File: src/rtl/ama_pipe_adder.sv
// Pipelined approximate-mirror adder: WIDTH/SEG carry-registered stages, per-beat count of approximate LSB cells.
// Latency STAGES cycles; the whole pipe stalls while a result is held unaccepted. Optional AMA_ERR_MON_EN adds an exact-sum mismatch counter.
module ama_pipe_adder #(
    parameter int WIDTH    = 28,
    parameter int SEG      = 4,
    parameter int MAX_APPR = 8
) (
    input  logic                       clk,
    input  logic                       rst,
    input  logic                       in_valid,
    output logic                       in_ready,
    input  logic [WIDTH-1:0]           a,
    input  logic [WIDTH-1:0]           b,
    input  logic                       cin,
    input  logic [$clog2(WIDTH+1)-1:0] appr_n,
    output logic                       out_valid,
    input  logic                       out_ready,
    output logic [WIDTH-1:0]           s,
    output logic                       cout,
    output logic [31:0]                err_cnt,
    input  logic                       err_clr
);
    localparam int STAGES = WIDTH / SEG;
    localparam int NW     = $clog2(WIDTH + 1);
    localparam logic [NW-1:0] NMAX = NW'(MAX_APPR);

    // One pipeline level: the beat's operands, the sum bits resolved so far,
    // the carry into the next unresolved segment and its approximate-cell count.
    typedef struct packed {
        logic             vld;
        logic [WIDTH-1:0] a;
        logic [WIDTH-1:0] b;
        logic [WIDTH-1:0] s;
        logic             c;
        logic [NW-1:0]    n;
`ifdef AMA_ERR_MON_EN
        logic [WIDTH:0]   ex;
`endif
    } lvl_t;

    lvl_t lv [0:STAGES];
    lvl_t nx [0:STAGES];
    logic en;

    assign en        = ~(lv[STAGES].vld & ~out_ready);
    assign in_ready  = en;
    assign out_valid = lv[STAGES].vld;
    assign s         = lv[STAGES].s;
    assign cout      = lv[STAGES].c;

    always_comb begin
        logic c;
        int   i;
        c = 1'b0;
        i = 0;
        nx[0]     = '0;
        nx[0].vld = in_valid;
        nx[0].a   = a;
        nx[0].b   = b;
        nx[0].c   = cin;
        nx[0].n   = (appr_n > NMAX) ? NMAX : appr_n;
`ifdef AMA_ERR_MON_EN
        nx[0].ex  = {1'b0, a} + {1'b0, b} + {{WIDTH{1'b0}}, cin};
`endif
        for (int k = 0; k < STAGES; k++) begin
            nx[k+1] = lv[k];
            c = lv[k].c;
            for (int j = 0; j < SEG; j++) begin
                i = k * SEG + j;
                if (i < int'(lv[k].n)) begin
                    nx[k+1].s[i] = (lv[k].a[i] & lv[k].b[i] & c) |
                                   (~lv[k].a[i] & (lv[k].b[i] | ~c));
                    c = lv[k].a[i];
                end else begin
                    nx[k+1].s[i] = lv[k].a[i] ^ lv[k].b[i] ^ c;
                    c = (lv[k].a[i] & lv[k].b[i]) | (c & (lv[k].a[i] ^ lv[k].b[i]));
                end
            end
            nx[k+1].c = c;
        end
    end

    always_ff @(posedge clk) begin
        if (rst) begin
            for (int k = 0; k <= STAGES; k++) lv[k] <= '0;
        end else if (en) begin
            for (int k = 0; k <= STAGES; k++) lv[k] <= nx[k];
        end
    end

`ifdef AMA_ERR_MON_EN
    logic [31:0] cnt;
    always_ff @(posedge clk) begin
        if (rst || err_clr) begin
            cnt <= '0;
        end else if (lv[STAGES].vld && out_ready &&
                     ({lv[STAGES].c, lv[STAGES].s} != lv[STAGES].ex) && (cnt != 32'hFFFF_FFFF)) begin
            cnt <= cnt + 32'd1;
        end
    end
    assign err_cnt = cnt;
`else
    logic unused_err_clr;
    assign unused_err_clr = err_clr;
    assign err_cnt = 32'd0;
`endif
endmodule

File: config.mk
export PLATFORM = ihp-sg13g2
export DESIGN_NAME = ama_pipe_adder
export DESIGN_NICKNAME = d
export VERILOG_FILES = /design/src/rtl/ama_pipe_adder.sv
export SDC_FILE = /design/constraint.sdc
export NUM_CORES = 1
export LEC_CHECK = 0
export BUFFER_PORTS_ARGS = -buffer_cell sg13g2_buf_2
export CAP_MARGIN = 20
export CORE_UTILIZATION = 55
export CTS_CLUSTER_DIAMETER = 80
export DETAILED_ROUTE_END_ITERATION = 8
export PLACE_DENSITY = 0.83
export SYNTH_ARGS = -nofsm -noshare
export SYNTH_HDL_FRONTEND = slang
export SYNTH_SLANG_ARGS = --single-unit
File: constraint.sdc
create_clock -name clk -period 1.92 [get_ports clk]
set_input_delay 0.192 -clock clk [delete_from_list [all_inputs] [get_ports clk]]
set_output_delay 0.192 -clock clk [all_outputs]
set_load 0.02 [all_outputs]
After elaboration in Yosys (flattened, before gate mapping)
Memory sizes are Yosys's and may differ from the RTL's.
Cells that the tools add are included.
{ "op_classes": {"order_cmp": 29, "muxes": 70, "bitwise_logic": 319} }
{ "op_table": {"columns": ["operator", "n"], "rows": [
  ["2-to-1 mux 91 bit", 8],
  ["AND 1 bit", 113],
  ["OR 1 bit", 92],
  ["2-to-1 mux 1 bit", 61],
  ["< comparator 5 bit (first input constant)", 12],
  ["NOT 1 bit", 58],
  ["bitwise XOR 1 bit", 56],
  ["< comparator 4 x 5 -> 1 bit (first input constant)", 8],
  ["< comparator 3 x 5 -> 1 bit (first input constant)", 4],
  ["< comparator 1 x 5 -> 1 bit (first input constant)", 2],
  ["< comparator 2 x 5 -> 1 bit (first input constant)", 2],
  ["greater-than comparator 5 x 4 -> 1 bit (second input constant)", 1],
  ["2-to-1 mux 5 bit", 1]
]} }
{ "totals": {"regBits": 0, "memories": 1, "elab_cells": 419, "output_inout_bits": 63, "inputBits": 67, "mem_bits_rw": 728} }
{ "mem_list": {"columns": ["memory", "words", "word_bits", "read_ports", "rd_ports_with_merged_regs", "write_ports", "line", "source"], "rows": [
  ["lv", 8, 91, 8, 0, 8, "41", "lvl_t lv [0:STAGES];"]
]} }

Logic depth before layout (Yosys ltp)
Gate-level depths: netlist (run 1).
An unclocked memory read counts as a cell.
{ "depth": {"depth_word": 17, "depth_mapped": 12, "mapped_depth_nobuf": 8} }

Least setup slack after synthesis (run 1)
Ideal clock, no wire load.
{ "synth_path": {"kind": "register to register", "startpoint": "mem lv[0][273] (netlist bit)", "endpoint": "mem lv[0][385] (netlist bit)", "setup_slack_ps": 488, "required_ps": 1793, "period_less_slack_ps": 1432, "stages_incl_launch_ff": 12, "n_path_buf": 3, "t_arrival_ps": 1304, "cell_sequence": "dfrbpq_1 -> or2_1 -> buf_2 -> a21o_1 -> a221oi_1 -> buf_4 -> a221oi_1 -> o21ai_1 -> buf_2 -> a21o_1 -> a21oi_1 -> o21ai_1"} }
{ "synth_rtl": {"columns": ["item", "line"], "rows": [
  ["start: declaration", "41"]
]} }

==> qor_table.md, run 1 <==
| Metric | This run |
|:---|:---|
| Status | completed |
| Smallest hold slack | 0.03537 ns |
| Worst endpoint required time | 2.13 ns |
| Biggest registers after layout | lv: 387 flops |
| Max Transition Viols Final | 0 |
| Wire length of the first global-routing pass | 97160 µm |
| Number of storage elements in the synthesis netlist | 387 |
| Count of unique library cells instantiated by Yosys | 39 |
| Leading post-synthesis cells by instance count | sg13g2_nand2_1 (752), sg13g2_a21oi_1 (405), sg13g2_dfrbpq_1 (387) |
| Fin crit share | 91.78% |
| Taps Inserted | 0 |
| Fraction of the mapped netlist area in simple logic gates | 21.76% |
| Critical path class | register to register |
| Post-Syn Area | 0.03489 mm² |
| Total number of vias | 15860 |
| Last weighted congestion value of the routability-driven placer | 0.5094 |
| Fin Setup TNS | 0 ns |
| Switching share of power | 14.85% |
| Number of diodes added for antenna fixing | 0 |
| Most frequently used flop master after synthesis | sg13g2_dfrbpq_1 |
| Total number of yosys warnings | 1 |
| Tightest slew margin relative to the limit | 81.63% |
| Fill count | 3017 |
| Combined area of the multi-input logic cells | 0.01331 mm² |
| H-Tree Level Count | 3 |
| Number of buffers added by the clock tree synthesis step | 58 |
| Worst-skew pair later-pin latency | 0.33 ns |
| Total of endpoints with negative setup slack in the final report | 0 |
| Width of the chip | 286.9 µm |
| Number of nets at the end of the flow | 2861 |
| Total iterations of the first detailed-routing run | 5 |
| # hold bufs at CTS | 5 |
| Overall track demand over capacity in global routing | 9.460% |
| Fin Clk Skew | 0.007873 ns |
| Standard-cell row count | 66 |
| Port bufs | 96 |
| Internal power summed over all cells | 15920 µW |
| Sequential group share of total power | 60.1% |
| Final count of hold timing violations | 0 |
| Complex-gate fraction of the synthesized area | 15.08% |
| Number of top-level design ports | 130 |
| Max Root-Sink Buffers | 3 |
| Max-fanout violation count | 0 |
| CTS tree | built |
| Clk network pwr share | 37.0% |
| Worst-path fanout max | 6 |
| Layout area overhead | 17.49% |
| Top cells by area in the synthesized netlist | sg13g2_dfrbpq_1 (54%), sg13g2_nand2_1 (16%), sg13g2_a21oi_1 (11%) |
| Detail-routed net length per standard cell | 21.56 µm |
| Initial core utilization | 55.61% |
| Floorplan Core Area | 0.06275 mm² |
| Top reg by flops | lv |
| Placed Instances | 2719 |
| Power spent charging and discharging nets | 2776 µW |
| Class of the most critical hold timing path | input port to register |
| VDD IR-drop max | 0.01112 V |
| Area share of the largest cell type after synthesis | 54.33% |
| Post-route antenna net violation count | 0 |
| Largest net degree at the start of global routing | 9 |
| Total power | 18690 µW |
| CP endpoint kind | register |
| Antenna violations before repair | 0 |
| Power Density | 456.0 mW/mm² |
| Max-capacitance violation count | 0 |
| Number of clock sinks | 387 |
| DIE AREA | 0.08230 mm² |
| Via count of the first global-routing pass | 15890 |
| Post-synthesis mux area share | 0.6292% |
| Startpoint kind of the worst setup timing path | register |
| Most area-hungry cell type in the Yosys netlist | sg13g2_dfrbpq_1 |
| Routed Wire Length | 60420 µm |
| Post-Synthesis Cells | 2282 |
| Achievable clock frequency | 567.5 MHz |
| Cell leakage power | 1.588 µW |
| Share of cells above drive strength 1 | 6.602% |
| Number of flip-flops in the largest register | 387 |
| Stage delay of the slowest cell on the critical path | 0.43 ns |
| Arrival time worst endpoint | 1.97 ns |
| Part of the total power dissipated in combinational logic | 2.9% |
| Worst-path cell with the longest stage delay | sg13g2_a221oi_1 |
| Post-synthesis sequential area ratio | 54.33% |
| Clock root buffer | sg13g2_buf_8 |
| Chain of cells forming the critical path | o21ai_1 > a21o_2 > nand4_1 > a221oi_1 > a21o_2 > nand2_2 > a221oi_1 > a21oi_1 |
| Area used by sequential logic in the layout | 0.01896 mm² |
| Starting DRT DRC Count | 837 |
| Total half-perimeter wirelength after legalization and detailed placement | 46340 µm |
| RSZ-0062 raised after global routing | no |
| Clock Pin Slew Worst Setup and Hold Paths | 0.03 ns |
| Synthesized-area fraction occupied by xor and xnor cells | 0.6656% |
| Avg Vias per Cell | 5.662 |
| Average instance area after synthesis | 15.29 µm² |
| Post-layout min period | 1.762 ns |
| Post-route non-filler standard cell count | 2802 |
| Number of setup buffers added after CTS | 0 |
| Cells resized by post-CTS repair | 0 |
| Congestion Overflow GR | 0 |
| DRC violations left | 0 |
| Dominant combinational cell family by area after synthesis | simple AND/OR/NAND/NOR gates |
| Most numerous cell in the Yosys netlist | sg13g2_nand2_1 |
| Transition time at the pin with the least slew margin | 0.4606 ns |
| Chip height | 286.9 µm |
[cell families after synthesis]
| kind of cell | count (synthesis) |
|---|---|
| AO/OA/AOI/OAI | 554 |
| XOR/XNOR | 16 |
| buffers and inverters | 329 |
| flip-flops | 387 |
| multiplexers | 12 |
| other | 2 |
| AND/OR/NAND/NOR | 982 |
[critical path: cells and delay by family, from the launching register on]
| family | cells | cell delay, ns |
|---|---|---|
| simple gates | 2 | 0.24 |
| flops | 1 | 0.20 |
| compound gates | 6 | 1.20 |
[stage by stage]
stage	area (µm²)	setup slack (ns)	utilization (%)
finish	41000	0.1579	65.34
global route	41000	0.02188	65.34
CTS	40830	0.1848	65.08
detailed placement	37970	0.1832	60.50
global placement	37970	0.3026	60.50
floorplan	37920	0.4881	-
[metal layers]
layer / GRT usage, % / up-vias / wire length, µm
Metal1: - / 8346 / -
Metal2: 24.28 / 7055 / 32540
Metal3: 14.32 / 447 / 25390
Metal4: 0.2186 / 16 / 2412
Metal5: 0 / - / 82
[layout by cell type, fill, tap and decap left out, types with 32 or more instances in the layout]
cell type	count
sg13g2_nand2_1	752
sg13g2_a21oi_1	405
sg13g2_dfrbpq_1	387
sg13g2_tiehi	387
sg13g2_buf_1	206
sg13g2_buf_2	99
sg13g2_o21ai_1	86
sg13g2_nor2_1	59
sg13g2_buf_16	56
sg13g2_inv_1	44
sg13g2_nor3_1	32
sg13g2_tielo	32
[final cells by class]
class | instances | share of cell area (%)
Sequential cell | 387 | 46.24
Tie cell | 419 | 7.417
Clock inverter | 2 | 0.02655
Multi-Input combinational cell | 1564 | 32.46
Inverter | 42 | 0.5576
Timing Repair Buffer | 322 | 6.528
Clock buffer | 66 | 6.771
[power groups by stage]
| stage | clock (µW) | combinational, µW | sequential [µW] |
|---|---|---|---|
| 3_5_place_dp | 0 | 495 | 11300 |
| 4_1_cts | 6960 | 506 | 11200 |
| 3_3_place_gp | 0 | 475 | 11300 |
| 6_report | 6910 | 543 | 11200 |
| 2_1_floorplan | 0 | 397 | 11300 |
| 5_1_grt | 7240 | 615 | 11300 |
[path summary, 6_finish.rpt]
path	from	to	slack [ns]	depth (start not counted)
setup / recovery	lv[0][456]	lv[0][575]	0.16	8
hold / removal	b[23]	lv[0][57]	0.04	3
setup reg to reg	lv[0][456]	lv[0][575]	0.16	8
hold reg to reg	lv[0][76]	lv[0][76]	0.29	2
(Power assumes the default switching activity.)
==> inputs of run 2 (changes only) <==
--- a/config.mk
+++ b/config.mk
@@ -7,10 +7,12 @@
 export LEC_CHECK = 0
 export BUFFER_PORTS_ARGS = -buffer_cell sg13g2_buf_2
 export CAP_MARGIN = 20
-export CORE_UTILIZATION = 55
+export CELL_PAD_IN_SITES_DETAIL_PLACEMENT = 2
+export CELL_PAD_IN_SITES_GLOBAL_PLACEMENT = 2
+export CORE_UTILIZATION = 25
 export CTS_CLUSTER_DIAMETER = 80
 export DETAILED_ROUTE_END_ITERATION = 8
-export PLACE_DENSITY = 0.83
+export PLACE_DENSITY = 0.62
 export SYNTH_ARGS = -nofsm -noshare
 export SYNTH_HDL_FRONTEND = slang
 export SYNTH_SLANG_ARGS = --single-unit
==> run 2 against run 1 <==
  * Power grew 4.6%
  * Utilization decreased by 35 points
  * Via count shrank 4.2%
  * Flip-flop and latch count stayed put
  * Register-to-register slack is essentially flat
  * Global-route usage shrank 3.6 points
  * First-iteration DRC count shrank 46%
  * Fmax fell by 0.19%
  * Hold slack better by 0.041 ns
  * Sequential share of layout area fell by 0.43 points
  * Clock skew rose by 0.0014 ns
  * Critical path type unchanged
  * Highest routed layer is now Metal4
==> qor_table.md, run 2 (synthesized netlist as in run 1, its figures left out) <==
| Metric | This run |
|:---|:---|
| Layout area overhead | 18.58% |
| Worst flop-to-flop path endpoint | lv[0][290] |
| Achievable clock frequency | 566.4 MHz |
| Fin Setup TNS | 0 ns |
| Worst setup path endpoint | lv[0][290] |
| RSZ-0062 raised after global routing | no |
| Number of flip-flops in the largest register | 387 |
| Max Transition Viols Final | 0 |
| Total number of vias | 15210 |
| Worst endpoint required time | 2.10 ns |
| Crit path from | lv[0][184] |
| Transition time at the pin with the least slew margin | 0.4253 ns |
| Initial core utilization | 25.26% |
| CP endpoint kind | register |
| Number of top-level design ports | 130 |
| Flop2flop setup slack | 0.15 ns |
| Most common cell after layout, fill and taps aside | sg13g2_nand2_1 |
| Port bufs | 96 |
| Worst-skew pair later-pin latency | 0.30 ns |
| Routed Wire Length | 74950 µm |
| Worst reg2reg startpoint | lv[0][184] |
| Number of buffers added by the clock tree synthesis step | 61 |
| Number of diodes added for antenna fixing | 0 |
| Cell leakage power | 6.134 µW |
| Final count of hold timing violations | 0 |
| Max-fanout violation count | 0 |
| Wire length of the first global-routing pass | 117600 µm |
| Fill count | 9795 |
| Worst Hold Depth | 3 |
| Standard-cell row count | 98 |
| Share of cells above drive strength 1 | 7.717% |
| Total iterations of the first detailed-routing run | 4 |
| Total of endpoints with negative setup slack in the final report | 0 |
| Worst r2r path cells | 8 |
| CTS tree | built |
| Overall track demand over capacity in global routing | 5.833% |
| Width of the chip | 408.6 µm |
| Metal4 wire length | 220 µm |
| Top library cells by usage in the layout, fill and taps aside | sg13g2_nand2_1 (752), sg13g2_a21oi_1 (405), sg13g2_dfrbpq_1 (387), sg13g2_tiehi (387), sg13g2_buf_1 (189) |
| Chip height | 408.6 µm |
| Startpoint kind of the worst setup timing path | register |
| Total routed wire length on the Metal2 layer | 40910 µm |
| Number of clock sinks | 387 |
| Detail-routed net length per standard cell | 26.65 µm |
| Fin Clk Skew | 0.009256 ns |
| Taps Inserted | 0 |
| H-Tree Level Count | 3 |
| DIE AREA | 0.1670 mm² |
| Starting DRT DRC Count | 455 |
| Clock Pin Slew Worst Setup and Hold Paths | 0.03 ns |
| Top reg by flops | lv |
| Smallest hold slack | 0.07645 ns |
| Number of setup buffers added after CTS | 0 |
| Fin crit share | 91.95% |
| Power Density | 472.5 mW/mm² |
| Biggest registers after layout | lv: 387 flops |
| Status | completed |
| Max-capacitance violation count | 0 |
| Largest net degree at the start of global routing | 9 |
| Tightest slew margin relative to the limit | 83.04% |
| DRC violations left | 0 |
| Antenna violations before repair | 0 |
| Post-layout min period | 1.765 ns |
| Arrival time worst endpoint | 1.94 ns |
| Floorplan Core Area | 0.1382 mm² |
| Congestion Overflow GR | 0 |
| Via count of the first global-routing pass | 17480 |
| Number of nets at the end of the flow | 2866 |
| Post-route antenna net violation count | 0 |
| Sum of Metal3 wire segment lengths after detailed routing | 33820 µm |
| Total half-perimeter wirelength after legalization and detailed placement | 59510 µm |
| Worst-path fanout max | 7 |
| VDD IR-drop max | 0.01404 V |
| Class of the most critical hold timing path | input port to register |
| Clock root buffer | sg13g2_buf_16 |
| Last weighted congestion value of the routability-driven placer | 0.4890 |
| Critical path class | register to register |
| Avg Vias per Cell | 5.407 |
| Max Root-Sink Buffers | 3 |
## run 2: cell types whose count changed in the layout (fill, tap and decap cells not counted), moves of 5 or more
cell	delta
sg13g2_dlygate4sd3_1	-5
sg13g2_buf_16	+11
sg13g2_buf_1	-17
sg13g2_buf_2	+21
sg13g2_buf_8	-8
## run 2: routing by layer
layer,share of wire [%],GRT usage [%],up-vias
Metal5,0,0,-
Metal4,0.29,0,0
Metal3,45,9.722,42
Metal2,55,13.96,6783
Metal1,-,-,8380
## run 2: worst min path at each step
stage	slack, ns	startpoint	end
CTS	0.002	a[25]	lv[0][87]
detailed placement	0.28	lv[0][99]	lv[0][99]
global placement	0.28	lv[0][99]	lv[0][99]
finish	0.08	a[23]	lv[0][85]
global route	0.005	a[23]	lv[0][85]
floorplan	0.26	lv[0][382]	lv[0][382]
## run 2: power breakdown
| group | internal (µW) | total [µW] | switching (µW) |
|---|---|---|---|
| Clock | 5160 | 7750 | 2590 |
| Combinational | 176 | 554 | 378 |
| Sequential | 11200 | 11200 | 93.5 |
## run 2: per-stage QoR
| step | cells | setup WS (ns) | cell area, µm² | power, µW | util [%] |
|---|---|---|---|---|---|
| finish | 2812 | 0.1545 | 41380 | 19550 | 29.95 |
| global route | 2812 | 0.03886 | 41380 | 20090 | 29.95 |
| CTS | 2811 | 0.03244 | 41360 | 19690 | 29.94 |
| detailed placement | 2726 | 0.1684 | 38080 | 11870 | 27.56 |
| global placement | 2726 | 0.2189 | 38080 | 11850 | 27.56 |
| floorplan | 2699 | 0.4881 | 37920 | 11680 | - |
## run 2: worst max-delay path: stages (launching register included)
cell and delay, ns:
sg13g2_dfrbpq_1 0.26, sg13g2_or3_1 0.15, sg13g2_a21oi_1 0.10, sg13g2_a22oi_1 0.26, sg13g2_a21oi_2 0.15, sg13g2_a221oi_1 0.39, sg13g2_mux2_1 0.25, sg13g2_nand2_1 0.04
sg13g2_a21oi_1 0.06
## run 2: area by class of cell
type                    count  area (µm²)  area share (%)
flip-flops and latches    387       18960           45.82
multi-input cells        1564       13310           32.17
clock buffers              69        3086           7.459
tie cells                 419        3041           7.349
repair buffers            324        2705           6.538
inverters                  42       230.4          0.5569
clock inverters             7       47.17          0.1140
## run 2: repair_timing
action,in CTS,in global routing
endpoints found under the hold margin,9,1
hold buffers,9,1
gates resized for setup,1,1
endpoints found under the setup margin,1,1
==> inputs of run 3 (changes only) <==
--- a/config.mk
+++ b/config.mk
@@ -9,10 +9,10 @@
 export CAP_MARGIN = 20
 export CELL_PAD_IN_SITES_DETAIL_PLACEMENT = 2
 export CELL_PAD_IN_SITES_GLOBAL_PLACEMENT = 2
-export CORE_UTILIZATION = 25
+export CORE_UTILIZATION = 40
 export CTS_CLUSTER_DIAMETER = 80
 export DETAILED_ROUTE_END_ITERATION = 8
-export PLACE_DENSITY = 0.62
+export PLACE_DENSITY = 0.89
 export SYNTH_ARGS = -nofsm -noshare
 export SYNTH_HDL_FRONTEND = slang
 export SYNTH_SLANG_ARGS = --single-unit
==> run 3 against run 2 <==
  * Utilization up 18 points
  * Setup slack better by 0.051 ns
  * Design area down 1.1%
  * Clock power down 4.5%
  * First-iteration DRC count up 57%
  * Flip-flop and latch count unchanged
  * Clock skew down 0.0011 ns
  * Count of clock-buffer cells in the layout down 4
  * Sequential power about the same
  * Die area down 35%
  * Highest routed layer unchanged
==> qor_table.md, run 3 (synthesized netlist as in run 1, its figures left out) <==
| Metric | This run |
|:---|:---|
| Status | completed |
| Stage delay of the slowest cell on the critical path | 0.35 ns |
| Worst flop-to-flop path endpoint | lv[0][278] |
| Class of the most critical hold timing path | input port to register |
| Total half-perimeter wirelength after legalization and detailed placement | 56160 µm |
| Overall track demand over capacity in global routing | 8.847% |
| Avg Vias per Cell | 5.613 |
| Most common cell after layout, fill and taps aside | sg13g2_nand2_1 |
| Worst-skew pair later-pin latency | 0.29 ns |
| Port bufs | 96 |
| Worst r2r path cells | 8 |
| Detail-routed net length per standard cell | 26.45 µm |
| Post-route non-filler standard cell count | 2785 |
| Flop2flop setup slack | 0.21 ns |
| Number of buffers added by the clock tree synthesis step | 58 |
| Max-fanout violation count | 0 |
| Worst setup path endpoint | lv[0][278] |
| Via count of the first global-routing pass | 17340 |
| Top library cells by usage in the layout, fill and taps aside | sg13g2_nand2_1 (752), sg13g2_a21oi_1 (405), sg13g2_dfrbpq_1 (387), sg13g2_tiehi (387), sg13g2_buf_1 (196) |
| Total iterations of the first detailed-routing run | 5 |
| Critical path class | register to register |
| Chain of cells forming the critical path | or3_1 > a21oi_1 > a22oi_1 > a21oi_2 > a221oi_1 > o21ai_1 > a22oi_1 > o21ai_1 |
| Clock root buffer | sg13g2_buf_16 |
| Post-route antenna net violation count | 0 |
| Achievable clock frequency | 583.2 MHz |
| Tightest slew margin relative to the limit | 85.14% |
| Crit path from | lv[0][184] |
| Max Root-Sink Buffers | 3 |
| CTS tree | built |
| Antenna violations before repair | 0 |
| H-Tree Level Count | 3 |
| Max Transition Viols Final | 0 |
| Final design instance area without fill | 0.04093 mm² |
| Number of nets at the end of the flow | 2843 |
| Share of cells above drive strength 1 | 6.894% |
| Standard-cell row count | 77 |
| Number of clock sinks | 387 |
| RSZ-0062 raised after global routing | no |
| Startpoint kind of the worst setup timing path | register |
| Number of flip-flops in the largest register | 387 |
| Transition time at the pin with the least slew margin | 0.3726 ns |
| Number of setup buffers added after CTS | 0 |
| Routed Wire Length | 73670 µm |
| Cells resized by post-CTS repair | 0 |
| DIE AREA | 0.1091 mm² |
| Biggest registers after layout | lv: 387 flops |
| Arrival time worst endpoint | 1.88 ns |
| Total of endpoints with negative setup slack in the final report | 0 |
| Power Density | 469.1 mW/mm² |
| Worst reg2reg startpoint | lv[0][184] |
| Fin crit share | 89.30% |
| Wire length of the first global-routing pass | 117900 µm |
| Post-layout min period | 1.715 ns |
| # hold bufs at CTS | 0 |
| Clock Pin Slew Worst Setup and Hold Paths | 0.02 ns |
| Worst-path fanout max | 7 |
| Largest net degree at the start of global routing | 9 |
| Width of the chip | 330.4 µm |
| VDD IR-drop max | 0.05753 V |
| Last weighted congestion value of the routability-driven placer | 0.5048 |
| Starting DRT DRC Count | 716 |
| DRC violations left | 0 |
| CP endpoint kind | register |
| Placed Instances | 2716 |
| Fin Setup TNS | 0 ns |
| Taps Inserted | 0 |
| Cell leakage power | 2.923 µW |
| Fin Clk Skew | 0.008123 ns |
| Worst-path cell with the longest stage delay | sg13g2_a221oi_1 |
| Top reg by flops | lv |
| Instance area at placement | 0.03796 mm² |
| Final count of hold timing violations | 0 |
| Floorplan Core Area | 0.08578 mm² |
| Chip height | 330.4 µm |
| Number of diodes added for antenna fixing | 0 |
| Layout area overhead | 17.29% |
| Worst endpoint required time | 2.08 ns |
| Total power | 19200 µW |
| Number of top-level design ports | 130 |
| Congestion Overflow GR | 0 |
| Initial core utilization | 40.68% |
| Max-capacitance violation count | 0 |
| Total number of vias | 15630 |
-- run 3: changes by cell type in the layout (fill, tap and decap cells not counted), moves of 2 or more --
cell	before	now
sg13g2_buf_2	120	106
sg13g2_dlygate4sd3_1	10	0
sg13g2_buf_4	4	1
sg13g2_buf_16	67	65
sg13g2_buf_1	189	196
sg13g2_buf_8	3	1
sg13g2_inv_2	3	1
-- run 3: power breakdown --
part,switching (µW),internal (µW)
sequential,94.1,11200
clock,2480,4920
combinational,387,163
total,2960,16200
-- run 3: final cells by class --
type / count / area, µm²
sequential: 387 / 18960
multi-input combinational: 1564 / 13310
tie: 419 / 3041
clock buffer: 65 / 2948
inverter: 42 / 228.6
clock inverter: 4 / 23.59
fill: 5617 / 44850
timing repair buffer: 304 / 2422
-- run 3: per-stage QoR --
| stage | util, % | hold WS [ns] | setup slack, ns |
|---|---|---|---|
| 6_report | 47.71 | 0.08444 | 0.2054 |
| 5_1_grt | 47.71 | 0.03167 | 0.01718 |
| 4_1_cts | 47.71 | 0.03228 | 0.1683 |
| 2_1_floorplan | - | 0.2624 | 0.4881 |
| 3_3_place_gp | 44.25 | 0.2731 | 0.3328 |
| 3_5_place_dp | 44.25 | 0.2761 | 0.2304 |
-- run 3: how the worst min path moves through the flow --
stage	startpoint	end	slack [ns]	depth (start not counted)
after global placement	lv[0][99]	lv[0][99]	0.27	2
after floorplan	lv[0][382]	lv[0][382]	0.26	2
final	a[15]	lv[0][77]	0.08	3
after CTS	a[13]	lv[0][75]	0.03	3
after global routing	a[13]	lv[0][75]	0.03	3
after detailed placement	lv[0][288]	lv[0][288]	0.28	2
-- run 3: routing by layer --
metal	global-route usage (%)	share of wire (%)	wire, µm	up-vias
Metal1	-	-	-	8293
Metal2	23.17	58	42570	7180
Metal3	13.02	41	30010	158
Metal4	0.1628	1.5	1094	0
Metal5	0	0	0	-
-- run 3: critical path, delay by kind of cell (launching register included) --
family           cells  cell delay [ns]
AO/OA/AOI/OAI        7             1.19
flip-flops           1             0.26
AND/OR/NAND/NOR      1             0.15
